`src/rtl/ser_pkg.sv`:
```
// Shared types and helpers for the symbol/bit error-rate meter.
package ser_pkg;

  localparam logic [1:0] ST_IDLE    = 2'd0;
  localparam logic [1:0] ST_FILL    = 2'd1;
  localparam logic [1:0] ST_MEASURE = 2'd2;

  typedef enum logic [1:0] {
    IDLE    = ST_IDLE,
    FILL    = ST_FILL,
    MEASURE = ST_MEASURE
  } state_t;

  // Widest symbol label the helper functions handle.
  localparam int unsigned MAX_SYM_W = 16;

  function automatic int unsigned bit_cnt_width(input int unsigned window_w,
                                                input int unsigned bits_per_sym);
    return window_w + $clog2(bits_per_sym + 1);
  endfunction

  function automatic logic [MAX_SYM_W-1:0] bin2gray(input logic [MAX_SYM_W-1:0] b);
    return b ^ (b >> 1);
  endfunction

  function automatic int unsigned popcount(input logic [MAX_SYM_W-1:0] v);
    int unsigned n;
    n = 0;
    for (int unsigned i = 0; i < MAX_SYM_W; i++) begin
      n += {31'd0, v[i]};
    end
    return n;
  endfunction

endpackage

```
`src/rtl/sym_delay_line.sv`:
```
// Symbol-strobed reference delay line with saturating fill counter.
module sym_delay_line #(
  parameter int unsigned BITS_PER_SYM = 2,
  parameter int unsigned DELAY        = 0
) (
  input  logic                    sys_clk,
  input  logic                    reset,
  input  logic                    sym_clk_ena,
  input  logic [BITS_PER_SYM-1:0] symb_in,
  output logic [BITS_PER_SYM-1:0] symb_out,
  output logic                    full
);

  if (DELAY == 0) begin : g_bypass
    logic ctl_unused;
    assign ctl_unused = &{1'b0, sys_clk, reset, sym_clk_ena};
    assign symb_out   = symb_in;
    assign full       = 1'b1;
  end else begin : g_line
    localparam int unsigned FILL_W = $clog2(DELAY + 1);
    localparam int unsigned LINE_W = DELAY * BITS_PER_SYM;

    // Newest symbol sits in the low bits; the oldest leaves from the top.
    logic [LINE_W-1:0] line;
    logic [FILL_W-1:0] fill_cnt;

    always_ff @(posedge sys_clk) begin
      if (reset) begin
        line     <= '0;
        fill_cnt <= '0;
      end else if (sym_clk_ena) begin
        line <= (line << BITS_PER_SYM) | LINE_W'(symb_in);
        if (fill_cnt != FILL_W'(DELAY)) begin
          fill_cnt <= fill_cnt + 1'b1;
        end
      end
    end

    assign symb_out = line[LINE_W-1 -: BITS_PER_SYM];
    assign full     = (fill_cnt == FILL_W'(DELAY));
  end

endmodule

```
`src/rtl/ser_meter.sv`:
```
// Symbol/bit error-rate meter: aligns reference to received symbols and
// counts symbols, symbol errors and bit errors over a programmable window.
module ser_meter
  import ser_pkg::*;
#(
  parameter int unsigned BITS_PER_SYM = 2,
  parameter int unsigned DELAY        = 0,
  parameter int unsigned WINDOW_W     = 22,
  parameter int unsigned GRAY_MAP     = 1
) (
  input  logic                                                sys_clk,
  input  logic                                                reset,
  input  logic                                                sym_clk_ena,
  input  logic                                                start,
  input  logic [WINDOW_W-1:0]                                 window_len,
  input  logic [BITS_PER_SYM-1:0]                             symb_ref,
  input  logic [BITS_PER_SYM-1:0]                             symb_rx,
  output logic                                                busy,
  output logic                                                done,
  output logic [WINDOW_W-1:0]                                 sym_count,
  output logic [WINDOW_W-1:0]                                 sym_err_count,
  output logic [bit_cnt_width(WINDOW_W, BITS_PER_SYM)-1:0]    bit_err_count,
  output logic                                                sym_correct,
  output logic                                                sym_error
);

  localparam int unsigned BE_W = bit_cnt_width(WINDOW_W, BITS_PER_SYM);
  localparam int unsigned PC_W = $clog2(BITS_PER_SYM + 1);

  state_t                  state;
  logic [BITS_PER_SYM-1:0] ref_d;
  logic                    line_full;
  logic                    sym_valid;
  logic                    sym_mismatch;
  logic [PC_W-1:0]         sym_bit_errs;
  logic [MAX_SYM_W-1:0]    lab_ref;
  logic [MAX_SYM_W-1:0]    lab_rx;
  logic [WINDOW_W:0]       serr_sum;
  logic [BE_W:0]           berr_sum;
  logic [WINDOW_W-1:0]     serr_next;
  logic [BE_W-1:0]         berr_next;
  logic [WINDOW_W-1:0]     sym_count_inc;
  logic [WINDOW_W-1:0]     win_len;

  sym_delay_line #(
    .BITS_PER_SYM (BITS_PER_SYM),
    .DELAY        (DELAY)
  ) u_delay (
    .sys_clk     (sys_clk),
    .reset       (reset),
    .sym_clk_ena (sym_clk_ena),
    .symb_in     (symb_ref),
    .symb_out    (ref_d),
    .full        (line_full)
  );

  always_comb begin
    lab_ref = MAX_SYM_W'(ref_d);
    lab_rx  = MAX_SYM_W'(symb_rx);
    if (GRAY_MAP != 0) begin
      lab_ref = bin2gray(lab_ref);
      lab_rx  = bin2gray(lab_rx);
    end
    sym_valid     = sym_clk_ena & line_full;
    sym_mismatch  = (ref_d != symb_rx);
    sym_bit_errs  = PC_W'(popcount(lab_ref ^ lab_rx));
    // One spare bit catches the carry so the error counters can saturate.
    serr_sum      = {1'b0, sym_err_count} + (WINDOW_W+1)'(sym_mismatch);
    berr_sum      = {1'b0, bit_err_count} + (BE_W+1)'(sym_bit_errs);
    serr_next     = serr_sum[WINDOW_W] ? '1 : serr_sum[WINDOW_W-1:0];
    berr_next     = berr_sum[BE_W] ? '1 : berr_sum[BE_W-1:0];
    sym_count_inc = sym_count + 1'b1;
  end

  always_ff @(posedge sys_clk) begin
    if (reset) begin
      state         <= IDLE;
      busy          <= 1'b0;
      done          <= 1'b0;
      sym_correct   <= 1'b0;
      sym_error     <= 1'b0;
      sym_count     <= '0;
      sym_err_count <= '0;
      bit_err_count <= '0;
      win_len       <= '0;
    end else begin
      sym_correct <= sym_valid & ~sym_mismatch;
      sym_error   <= sym_valid & sym_mismatch;
      done        <= 1'b0;
      case (state)
        IDLE: begin
          if (start) begin
            sym_count     <= '0;
            sym_err_count <= '0;
            bit_err_count <= '0;
            win_len       <= window_len;
            if (window_len == '0) begin
              done <= 1'b1;
            end else begin
              busy  <= 1'b1;
              state <= line_full ? MEASURE : FILL;
            end
          end
        end
        FILL, MEASURE: begin
          // sym_valid already implies an aligned pair, so a strobe seen in FILL counts too.
          if (sym_valid) begin
            sym_count     <= sym_count_inc;
            sym_err_count <= serr_next;
            bit_err_count <= berr_next;
            if (sym_count_inc == win_len) begin
              state <= IDLE;
              busy  <= 1'b0;
              done  <= 1'b1;
            end else begin
              state <= MEASURE;
            end
          end else if (line_full) begin
            state <= MEASURE;
          end
        end
        default: state <= IDLE;
      endcase
    end
  end

endmodule

```
`config.mk`:
```
export PLATFORM = ihp-sg13g2
export DESIGN_NAME = ser_meter
export DESIGN_NICKNAME = d
export VERILOG_FILES = /design/src/rtl/ser_pkg.sv /design/src/rtl/sym_delay_line.sv /design/src/rtl/ser_meter.sv
export SDC_FILE = /design/constraint.sdc
export NUM_CORES = 1
export LEC_CHECK = 0
export ABC_AREA = 1
export BUFFER_PORTS_ARGS = -buffer_cell sg13g2_buf_2
export CAP_MARGIN = 30
export CORE_MARGIN = 25
export CORE_UTILIZATION = 55
export DETAILED_ROUTE_END_ITERATION = 6
export PLACE_DENSITY = 0.85
export RECOVER_POWER = 25
export SETUP_SLACK_MARGIN = 0.5
export SYNTH_ARGS = -nofsm -noshare
export SYNTH_HDL_FRONTEND = slang
export SYNTH_HIERARCHICAL = 1
export SYNTH_SLANG_ARGS = --single-unit
```
`constraint.sdc`:
```
create_clock -name sys_clk -period 3.3 [get_ports sys_clk]
set_input_delay 0.33 -clock sys_clk [delete_from_list [all_inputs] [get_ports sys_clk]]
set_output_delay 0.33 -clock sys_clk [all_outputs]
set_load 0.01 [all_outputs]
```
`ihp-sg13g2_excerpts/config.mk`:
```
# Excerpt of ihp-sg13g2/config.mk
# A value set with ?= is a default, which the design's own settings replace.
export DONT_USE_CELLS += \
sg13g2_lgcp_1 \
sg13g2_sighold \
sg13g2_slgcp_1 \
sg13g2_dfrbp_2
export IO_PLACER_V ?= Metal2
export IO_PLACER_H ?= Metal3
export MIN_ROUTING_LAYER    ?= Metal2
export MAX_ROUTING_LAYER    ?= Metal5
```
`ihp-sg13g2_excerpts/tech.lef`:
```
# Excerpt of ihp-sg13g2/lef/sg13g2_tech.lef
LAYER Metal1
  TYPE ROUTING ;
  DIRECTION HORIZONTAL ;
  PITCH 0.42 ;
  WIDTH 0.16 ;
END Metal1
LAYER Metal2
  TYPE ROUTING ;
  DIRECTION VERTICAL ;
  PITCH 0.48 ;
  WIDTH 0.20 ;
END Metal2
LAYER Metal3
  TYPE ROUTING ;
  DIRECTION HORIZONTAL ;
  PITCH 0.42 ;
  WIDTH 0.20 ;
END Metal3
LAYER Metal4
  TYPE ROUTING ;
  DIRECTION VERTICAL ;
  PITCH 0.48 ;
  WIDTH 0.20 ;
END Metal4
LAYER Metal5
  TYPE ROUTING ;
  DIRECTION HORIZONTAL ;
  PITCH 0.42 ;
  WIDTH 0.20 ;
END Metal5
# Excerpt of ihp-sg13g2/lef/sg13g2_stdcell.lef
SITE CoreSite
  CLASS CORE ;
  SIZE 0.48 BY 3.78 ;
END CoreSite
```
`ihp-sg13g2_excerpts/setRC.tcl`:
```
# Excerpt of ihp-sg13g2/setRC.tcl
# Resistance in kohm and capacitance in pF, per um of wire. Final timing uses extracted values instead.
set_layer_rc -layer Metal2 -resistance 2.53519E-03 -capacitance 1.69121E-04
set_layer_rc -layer Metal3 -resistance 1.54329E-03 -capacitance 1.82832E-04
set_layer_rc -layer Metal4 -resistance 6.31424E-04 -capacitance 1.66454E-04
set_layer_rc -layer Metal5 -resistance 6.84051E-04 -capacitance 8.57431E-05
set_wire_rc -signal -resistance 2.07259E-03 -capacitance 1.73072E-04
set_wire_rc -clock -resistance 2.48603E-03 -capacitance 1.44812E-04
```
`ihp-sg13g2_excerpts/cells.lib`:
```
/* Excerpt of the cell library that the flow read, with its values unchanged. Cells: for some kinds
   of gate, the type with the most instances after synthesis (run 1). It also covers part of the
   worst setup path after synthesis (run 1). Some of that path's arcs have their delay table, in
   full. Further tables are examples, with their first few index points only. Everything else is
   left out. */
/* ihp-sg13g2/lib/sg13g2_stdcell_typ_1p20V_25C.lib */
library (sg13g2_stdcell_typ_1p20V_25C) {
  delay_model : table_lookup;
  capacitive_load_unit (1,pf);
  leakage_power_unit : "1pW";
  time_unit : "1ns";
  voltage_unit : "1V";
  input_threshold_pct_fall : 50;
  input_threshold_pct_rise : 50;
  nom_temperature : 25;
  nom_voltage : 1.2;
  output_threshold_pct_fall : 50;
  output_threshold_pct_rise : 50;
  slew_lower_threshold_pct_fall : 20;
  slew_lower_threshold_pct_rise : 20;
  slew_upper_threshold_pct_fall : 80;
  slew_upper_threshold_pct_rise : 80;
  operating_conditions (sg13g2_stdcell_typ_1p20V_25C) {
    process : 1;
    temperature : 25;
    voltage : 1.2;
  }
  power_lut_template (POWER_7x7ds1) {
    variable_1 : input_transition_time;
    variable_2 : total_output_net_capacitance;
  }
  lu_table_template (TIMING_DELAY_7x7ds1) {
    variable_1 : input_net_transition;
    variable_2 : total_output_net_capacitance;
  }
  power_lut_template (passive_POWER_7x1ds1) {
    variable_1 : input_transition_time;
  }
  cell (sg13g2_a21oi_1) {
    area : 9.072;
    cell_leakage_power : 114.477;
    pin (Y) {
      direction : "output";
      function : "!((A1*A2)+B1)";
    }
    pin (A1) {
      direction : "input";
      capacitance : 0.00301392;
    }
    pin (A2) {
      direction : "input";
      capacitance : 0.00304949;
    }
    pin (B1) {
      direction : "input";
      capacitance : 0.00287829;
    }
  }
  cell (sg13g2_a21oi_2) {
    area : 14.5152;
    pin (Y) {
      direction : "output";
      function : "!((A1*A2)+B1)";
      timing () {
        related_pin : "A1";
        timing_sense : negative_unate;
        timing_type : combinational;
        cell_rise (TIMING_DELAY_7x7ds1) {
          index_1 ("0.0186, 0.0966, 0.174, 0.3294, 0.6408, 1.263, 2.5074");
          index_2 ("0.001, 0.0468, 0.078, 0.1296, 0.216, 0.36, 0.6");
          values ( \
            "0.0426892, 0.17852, 0.269002, 0.418546, 0.668609, 1.08553, 1.78121", \
            "0.0672979, 0.210893, 0.301835, 0.45173, 0.702437, 1.11971, 1.81559", \
            "0.0802396, 0.238021, 0.330107, 0.480263, 0.7311, 1.14825, 1.84389", \
            "0.0951889, 0.285704, 0.384, 0.537452, 0.789222, 1.20678, 1.90207", \
            "0.110399, 0.361723, 0.476112, 0.64425, 0.905577, 1.32634, 2.02224", \
            "0.124845, 0.46811, 0.612654, 0.813549, 1.10723, 1.55231, 2.25791", \
            "0.1438, 0.608124, 0.804323, 1.06648, 1.4228, 1.93615, 2.69882" \
          );
        }
      }
    }
    pin (A1) {
      direction : "input";
      capacitance : 0.00581304;
    }
    pin (A2) {
      direction : "input";
      capacitance : 0.00608028;
    }
    pin (B1) {
      direction : "input";
      capacitance : 0.00564011;
    }
  }
  cell (sg13g2_dfrbpq_1) {
    area : 48.9888;
    cell_leakage_power : 510.516;
    pin (Q) {
      direction : "output";
      function : "IQ";
    }
    pin (CLK) {
      direction : "input";
      capacitance : 0.00276968;
      internal_power () {
        rise_power (passive_POWER_7x1ds1) {
          index_1 ("0.0186, 0.0966, 0.174");
          values ( \
            "0.0110468, 0.0106605, 0.0106869" \
          );
        }
      }
    }
    pin (D) {
      direction : "input";
      capacitance : 0.00141962;
    }
    pin (RESET_B) {
      direction : "input";
      capacitance : 0.00508666;
    }
    ff (IQ,IQN) {
      clear : "RESET_B'";
      clocked_on : "CLK";
      next_state : "D";
    }
  }
  cell (sg13g2_inv_1) {
    area : 5.4432;
    cell_leakage_power : 63.0032;
    pin (Y) {
      direction : "output";
      function : "!(A)";
    }
    pin (A) {
      direction : "input";
      capacitance : 0.00286745;
    }
  }
  cell (sg13g2_nand2_1) {
    area : 7.2576;
    cell_leakage_power : 81.2456;
    pin (Y) {
      direction : "output";
      function : "!(A*B)";
      internal_power () {
        related_pin : "B";
        rise_power (POWER_7x7ds1) {
          index_1 ("0.0186, 0.0966, 0.174");
          index_2 ("0.001, 0.0234");
          values ( \
            "0.00191815, 0.00206323", \
            "0.00176814, 0.00192937", \
            "0.00188254, 0.00186873" \
          );
        }
      }
    }
    pin (A) {
      direction : "input";
      capacitance : 0.00288593;
    }
    pin (B) {
      direction : "input";
      capacitance : 0.00297812;
    }
  }
  cell (sg13g2_nor2_2) {
    area : 10.8864;
    pin (Y) {
      direction : "output";
      function : "!(A+B)";
      timing () {
        related_pin : "B";
        timing_sense : negative_unate;
        timing_type : combinational;
        cell_rise (TIMING_DELAY_7x7ds1) {
          index_1 ("0.0186, 0.0966, 0.174, 0.3294, 0.6408, 1.263, 2.5074");
          index_2 ("0.001, 0.0234, 0.039, 0.0648, 0.108, 0.18, 0.3");
          values ( \
            "0.0310609, 0.0993172, 0.144975, 0.219761, 0.344584, 0.552478, 0.899323", \
            "0.0515849, 0.133242, 0.179925, 0.255235, 0.380412, 0.588677, 0.935714", \
            "0.062146, 0.161613, 0.212425, 0.289809, 0.415365, 0.623506, 0.970105", \
            "0.0767924, 0.204997, 0.266687, 0.354271, 0.486423, 0.696637, 1.04305", \
            "0.0960221, 0.26652, 0.346924, 0.456857, 0.612191, 0.839146, 1.19266", \
            "0.121341, 0.34647, 0.454533, 0.599503, 0.797765, 1.07213, 1.46405", \
            "0.153764, 0.45101, 0.594452, 0.790402, 1.05603, 1.41106, 1.90204" \
          );
        }
      }
    }
    pin (A) {
      direction : "input";
      capacitance : 0.00580332;
    }
    pin (B) {
      direction : "input";
      capacitance : 0.00560432;
    }
  }
  cell (sg13g2_o21ai_1) {
    area : 9.072;
    cell_leakage_power : 126.64;
    pin (Y) {
      direction : "output";
      function : "!((A1+A2)*B1)";
    }
    pin (A1) {
      direction : "input";
      capacitance : 0.00337155;
    }
    pin (A2) {
      direction : "input";
      capacitance : 0.0033406;
    }
    pin (B1) {
      direction : "input";
      capacitance : 0.00320963;
    }
  }
}
```
Use of the excerpt's cells after synthesis (run 1)
{ "synth_cells_by_type": {"columns": ["cell_type", "n", "area_um2"], "rows": [
  ["nand2_1", 136, 987.0],
  ["dfrbpq_1", 96, 4702.9],
  ["inv_1", 85, 462.7],
  ["a21oi_1", 81, 734.8],
  ["o21ai_1", 44, 399.2],
  ["nor2_2", 13, 141.5],
  ["a21oi_2", 11, 159.7],
  ["other types (27)", 262, 2733.5],
  ["all cells", 728, 10321.4]
]} }

Slew, load and delay along the worst setup path after synthesis (run 1)
OpenSTA, ideal clock, no wires.
{ "synth_path_start": {"path_kind": "in2reg", "port_arrival_ns": 0.3300} }
{ "synth_arcs": {"columns": ["cell_type", "arc", "edges", "input_slew_ns", "fanout", "load_cap_pF", "cell_delay_ns", "t_out_ns"], "rows": [
  ["buf_1", "A to X", "fall to fall", 0.0000, 1, 0.0056, 0.0561, 0.3861],
  ["xnor2_1", "A to Y", "fall to fall", 0.0271, 3, 0.0109, 0.1178, 0.5039],
  ["nand2_2", "A to Y", "fall to rise", 0.0834, 6, 0.0223, 0.0759, 0.5798],
  ["nand4_1", "A to Y", "rise to fall", 0.0652, 2, 0.0072, 0.1237, 0.7035],
  ["nand2b_2", "A_N to Y", "fall to fall", 0.1245, 2, 0.0080, 0.1478, 0.8514],
  ["nor2_2", "B to Y", "fall to rise", 0.0519, 4, 0.0145, 0.0843, 0.9357],
  ["nand3_1", "A to Y", "rise to fall", 0.0814, 3, 0.0109, 0.1288, 1.0644],
  ["nor2_2", "B to Y", "fall to rise", 0.1196, 4, 0.0172, 0.1178, 1.1822],
  ["nand2_2", "A to Y", "rise to fall", 0.1022, 1, 0.0055, 0.0616, 1.2439],
  ["nor2b_2", "A to Y", "fall to rise", 0.0441, 4, 0.0172, 0.0874, 1.3313],
  ["nand2_2", "A to Y", "rise to fall", 0.0914, 1, 0.0055, 0.0589, 1.3903],
  ["nor2_2", "B to Y", "fall to rise", 0.0421, 4, 0.0172, 0.0897, 1.4800],
  ["nand2_2", "A to Y", "rise to fall", 0.0909, 1, 0.0055, 0.0588, 1.5388],
  ["nor2_2", "B to Y", "fall to rise", 0.0420, 4, 0.0172, 0.0896, 1.6284],
  ["nand2_2", "A to Y", "rise to fall", 0.0909, 1, 0.0055, 0.0589, 1.6873],
  ["nor2b_2", "A to Y", "fall to rise", 0.0422, 4, 0.0145, 0.0783, 1.7657],
  ["nand3_1", "A to Y", "rise to fall", 0.0803, 3, 0.0114, 0.1316, 1.8973],
  ["nor2_2", "B to Y", "fall to rise", 0.1234, 3, 0.0150, 0.1101, 2.0073],
  ["nand2_2", "A to Y", "rise to fall", 0.0945, 1, 0.0084, 0.0677, 2.0750],
  ["buf_8", "A to X", "fall to fall", 0.0505, 9, 0.0413, 0.0925, 2.1676],
  ["buf_16", "A to X", "fall to fall", 0.0319, 10, 0.0272, 0.0741, 2.2417],
  ["a21o_1", "A1 to X", "fall to fall", 0.0216, 1, 0.0059, 0.1070, 2.3486],
  ["a21oi_2", "A1 to Y", "fall to rise", 0.0360, 1, 0.0014, 0.0494, 2.3981]
]} }
{ "synth_path_end": {"arrival_ns": 2.3981, "t_required_ns": 3.1739, "path_slack_ns": 0.7758} }

==> flow_summary.ini, run 1 <==
[hold_path]
min_delay_path_depth = 3
worstHoldPathType = in2reg
hp-start = window_len[7]
worstHoldEndpoint = win_len[7]

[worst_setup_path]
max_stage_delay_ps = 270
crit_cells = 17
crit_path_end_kind = flip-flop
cp_slowest_cell = dfrbpq_1
critical_path_class = reg2reg
r2r_cells = 17
critPathMaxFanout = 6
path_buf_inv = 0
worstSetupStartpoint = sym_count[0]
r2r_setup_slack_ps = 680
crit_chain = nand3_1 > nor3_1 > nand4_1 > nor3_1 > nand4_1 > nor3_1 > nand4_1 > nand2_1 > nand2_1 > nand2_1 > nand3_1 > nor3_1 > nand3_1 > nand2_1 > nand2_1 > nand2_1 > a21oi_1
path_common_cell = nand2_1
cp_top_family = simple AND/OR/NAND/NOR gates
r2r-start = sym_count[0]
start_kind = flip-flop
cp.arrival_ps = 2830
r2r_end = busy
required_ps = 3510

[placement]
placed_area_um2 = 11900
io_buffers = 101
hpwl_mm = 16.1
place_congestion = 0.496
pre_cts_ws_ps = 460

[timing]
slew_viol_final = 0
worst_pin_slew_ps = 458
rsz0062_at_grt = yes
clock_skew_ps = 2.84
hold_violations = 0
worst_slack_ps = 684
setup-violations-final = 0
max_freq_ghz = 0.382
post-route-period-util_pct = 79.3
relSlewSlack_pct = 81.7
drv_fanout = 1
fin_crit_ps = 2620
setup_tns_ps = 0

[floorplanning]
core_area_um2 = 18000
floorplan.rows = 35
die_h_um = 187
io_pins = 102
dieArea_um2 = 35000
tap_cells = 0
die_w_um = 187
start_util_pct = 57.2

[logic_synthesis]
synth_top_area_share_pct = 45.6
synthCells = 728
synth.area.top_cells = dfrbpq_1, nand2_1, a21oi_1
synth_seq_area_share_pct = 45.6
synth_cell_type_count = 34
yosysTopAreaCell = dfrbpq_1
ys_ff_latch = 96
syn_area_per_cell_um2 = 14.2
synthesis.area_um2 = 10300
yosysWarnings = 4

[layout]
diodes = 0
fin_nets = 983
stdcell_area_um2 = 12200
final_core_util_pct = 67.9
multi_input_area_um2 = 4750
seq_area_um2 = 4700
final_cell_mix = nand2_1, tiehi, dfrbpq_1
area_growth_pct = 18.6
drive_gt1_share_pct = 13.5
layout_commonest_cell = nand2_1
fill_cells = 954

[detailed_routing]
vias_per_cell = 5.42
dr.first_iter.drc_count = 267
vias = 5151
drc = 0
detail_route.wl_per_cell_um = 21.3
drt_wl_total_mm = 20.3
ant_nets = 0
dr.pass1.iters = 4

[cts]
h-tree-depth = 4
cts_hold_buffers = 0
clk_latency_ps = 330
numCtsBuffers = 17
clk_pin_slew_ps = 40
clkSinkCount = 96
cts.path.max_buffers = 2
cts_tree = built
clockRootBuffer = buf_4

[global_routing]
grt_pass1_vias = 5172
grt_pass1_wl_mm = 31.9
antenna_found_initial = 0
grt_use_total_pct = 7.90
grt_max_degree = 17
gr-total-overflow = 0

[power]
ir_drop_mv = 2.75
p_leak_uw = 0.408
power_per_cell_area_nw_per_um2 = 203

[outcome]
status = finished with violations
violations = fanout limit

[flow_run]
drv_cap = 0
## worst register-to-register path, delay by kind of cell (launching register included)
kind | cells | stage delay (ps)
AND/OR/NAND/NOR | 16 | 2180
AO/OA/AOI/OAI | 1 | 50
flip-flops | 1 | 270
## per-layer routing
layer | vias up | global-route usage, % | wire, um
Metal1 | 2804 | - | -
Metal2 | 2248 | 21.1 | 11400
Metal3 | 99 | 11.5 | 8300
Metal4 | 0 | 0.143 | 616
Metal5 | - | 0 | 0
## sequential cells by signal (all words and copies together) (netlist names)
| signal | flops |
|---|---|
| sym_error | 1 |
| sym_err_count | 22 |
| sym_count | 22 |
| win_len | 22 |
| done | 1 |
| busy | 1 |
| state | 2 |
| bit_err_count | 24 |
| sym_correct | 1 |
## through the flow
stage                     power (uW)  instances  hold WS, ps
final                           2480        951          207
after global routing            2570        951          186
after detailed placement        1850        929          294
after CTS                       2500        946          155
after global placement          1850        929          287
after floorplan                 1790        823          273
## what timing repair did
action	4_1_cts	5_1_grt
endpoints found under the setup margin	0	10
setup buffers	0	5
gates resized for setup	0	1
## where the power goes
part | total, uW | internal, uW | switching, uW
Combinational | 200 | 60.8 | 139
Clock | 645 | 365 | 280
Sequential | 1640 | 1620 | 13.4
Total | 2480 | 2050 | 432
## kinds of logic after synthesis
kind of cell / count (synthesis) / share of synthesized area [%]
xor gates and xnor gates: 37 / 5.20
and+or+nand+nor: 287 / 23.3
AOI/OAI and AO/OA: 179 / 17.5
buffers and inverters: 127 / 8.28
other: 2 / 0.141
DFF: 96 / 45.6
## area by class of cell
class | count | area share, %
repair buffers | 148 | 9.77
inverters | 90 | 4.08
tie cells | 97 | 5.75
multi-input cells | 503 | 38.8
clock buffers | 17 | 3.20
flip-flops and latches | 96 | 38.4
## worst max path at each step
stage	slack, ps	endpoint
CTS	680	busy
global placement	580	bit_err_count[0]
global route	450	busy
finish	680	busy
floorplan	780	sym_err_count[10]
detailed placement	460	sym_err_count[2]
## synth_stat cells
library cell  number
and2_1             5
buf_16             1
and3_2             1
nor3_1            11
a21oi_2           11
nand2b_2           1
buf_1             31
dfrbpq_1          96
nand3b_1           1
o21ai_1           44
nand4_1           12
nor2_1            37
nor2_2            13
a22oi_1           20
tiehi              2
buf_8              2
and3_1             1
a21o_1            22
nor2b_2            3
xnor2_1           34
a21oi_1           81
nor4_1             6
buf_2              1
buf_4              2
nand2b_1          11
nor3_2             2
a221oi_1           1
nand2_1          136
nand2_2           11
nor2b_1            3
inv_2              5
xor2_1             3
inv_1             85
nand3_1           33
(Power assumes the default switching activity.)
==> run 2: changes to the inputs <==
clock period = 2.5 ns   (was 3.3 ns; I/O delays follow)
==> run 2 against run 1 <==
The run still ends with fanout limit unresolved. Sequential power grew 32%. Clock power is 47% higher. Utilization up 7.2 points. Largest power group unchanged. Combinational power is 40% higher. Via count is 15% higher. Hold slack got worse by 110 ps. Global-route usage grew 0.96 points. Sequential share of layout area is 3.6 points lower. Non-clock buffer count up 119.
==> flow_summary.ini, run 2 (synthesized netlist as in run 1, its figures left out) <==
[outcome]
status = finished with violations
violations = fanout limit

[worst_setup_path]
cp.arrival_ps = 2560
r2r_cells = 27
r2r-start = bit_err_count[0]
r2r_setup_slack_ps = 180
path_common_cell = buf_1
start_kind = primary input
r2r_end = bit_err_count[4]
required_ps = 2700
crit_path_end_kind = flip-flop
endpoint = bit_err_count[4]
critical_path_class = in2reg
max_stage_delay_ps = 130
critPathMaxFanout = 4
cp_slowest_cell = xnor2_1
worstSetupStartpoint = symb_ref[0]

[power]
ir_drop_mv = 5.66
power_per_cell_area_nw_per_um2 = 250
p_leak_uw = 0.349

[detailed_routing]
wl_metal4_mm = 1.64
vias_per_cell = 5.44
routed.top_layer = Metal4
dr.pass1.iters = 4
dr.first_iter.drc_count = 337
drt_wl_total_mm = 23.6
ant_nets = 0
detail_route.wl_per_cell_um = 21.7
vias = 5907
drc = 0
metal2Wirelength_mm = 12.8
metal3_length_mm = 9.14

[cts]
clk_latency_ps = 340
clk_pin_slew_ps = 40
cts.path.max_buffers = 2
h-tree-depth = 4
cts_tree = built
clkSinkCount = 96
clockRootBuffer = buf_4
numCtsBuffers = 17

[layout]
regMostFlops = bit_err_count
stdcell_area_um2 = 13500
drive_gt1_share_pct = 19.0
final_core_util_pct = 75.1
diodes = 0
final_cell_mix = buf_1, nand2_1, tiehi
largest_reg_flops = 24
area_growth_pct = 31.1
layout_commonest_cell = buf_1
fin_nets = 1102
fill_cells = 845

[floorplanning]
start_util_pct = 57.2
core_area_um2 = 18000
dieArea_um2 = 35000
die_h_um = 187
floorplan.rows = 35
io_pins = 102
die_w_um = 187
tap_cells = 0

[hold_path]
worstHoldPathType = in2reg

[global_routing]
grt_pass1_wl_mm = 35.6
grt_pass1_vias = 5527
gr-total-overflow = 0
grt_use_total_pct = 8.87
antenna_found_initial = 0
grt_max_degree = 17

[placement]
place_congestion = 0.486
hpwl_mm = 16.5
io_buffers = 101
placed_area_um2 = 12100

[timing]
max_freq_ghz = 0.424
hold_violations = 0
setup-violations-final = 0
worst_pin_slew_ps = 351
relSlewSlack_pct = 86.0
rsz0062_at_grt = yes
slew_viol_final = 0
fin_crit_ps = 2360
drv_fanout = 1
post-route-period-util_pct = 94.3
clock_skew_ps = 6.42

[flow_run]
drv_cap = 0
[run 2: changes by cell type in the layout (fill, tap and decap cells not counted), moves of 6 or more]
cell,previous run,this run
buf_1,84,192
buf_2,63,85
a21oi_2,11,26
nor3_2,2,8
nand2_2,11,29
nand2_1,136,118
nor3_1,11,5
a21oi_1,81,66
dfrbpq_2,0,6
dfrbpq_1,96,90
[run 2: critical path: cells and delay by family]
kind / cells / cell delay [ps]
AND/OR/NAND/NOR: 5 / 420
AO/OA/AOI/OAI: 3 / 260
XOR/XNOR: 1 / 130
buffers and inverters: 21 / 1490
[run 2: routing by layer]
metal	track usage, %	vias to the layer above
Metal1	-	3068
Metal3	12.3	254
Metal5	0	-
Metal4	0.312	0
Metal2	24.2	2585
[run 2: metrics by stage]
| step | hold slack, ps | instances | TNS (ps) | total power (uW) | setup slack, ps |
|---|---|---|---|---|---|
| 2_1_floorplan | 273 | 823 | 0 | 2360 | 55.8 |
| 3_3_place_gp | 289 | 946 | 0 | 2440 | 97.4 |
| 3_5_place_dp | 291 | 946 | -81.4 | 2450 | -27.1 |
| 4_1_cts | 95.5 | 1062 | 0 | 3400 | 281 |
| 5_1_grt | 88.8 | 1085 | -80.9 | 3500 | -44.1 |
| 6_report | 98.5 | 1085 | 0 | 3390 | 142 |
[run 2: repair_timing]
item	CTS	global route
pin swaps	21	39
setup endpoints to repair	43	52
gates resized for setup	33	36
setup buffers	84	23
hold buffers	0	0
[run 2: worst min-delay path by stage]
stage	startpoint	endpoint	slack [ps]	depth (start not counted)
floorplan	win_len[0]	win_len[0]	270	2
global placement	win_len[18]	win_len[18]	290	2
detailed placement	win_len[0]	win_len[0]	290	2
CTS	reset	sym_err_count[12]	100	2
global route	reset	sym_err_count[12]	90	2
finish	reset	sym_err_count[12]	100	2
[run 2: where the power goes]
| part | switching [uW] | internal, uW |
|---|---|---|
| registers | 16.2 | 2140 |
| clock network | 400 | 550 |
| logic | 192 | 88.4 |
| total | 608 | 2780 |
[run 2: final cells by class]
cell class | count | area, um^2 | share of cell area, %
Multi-Input combinational cell | 503 | 4960 | 36.7
Sequential cell | 96 | 4710 | 34.8
Timing Repair Buffer | 267 | 2160 | 15.9
Clock buffer | 32 | 501 | 3.70
Tie cell | 97 | 704 | 5.20
Inverter | 90 | 501 | 3.70
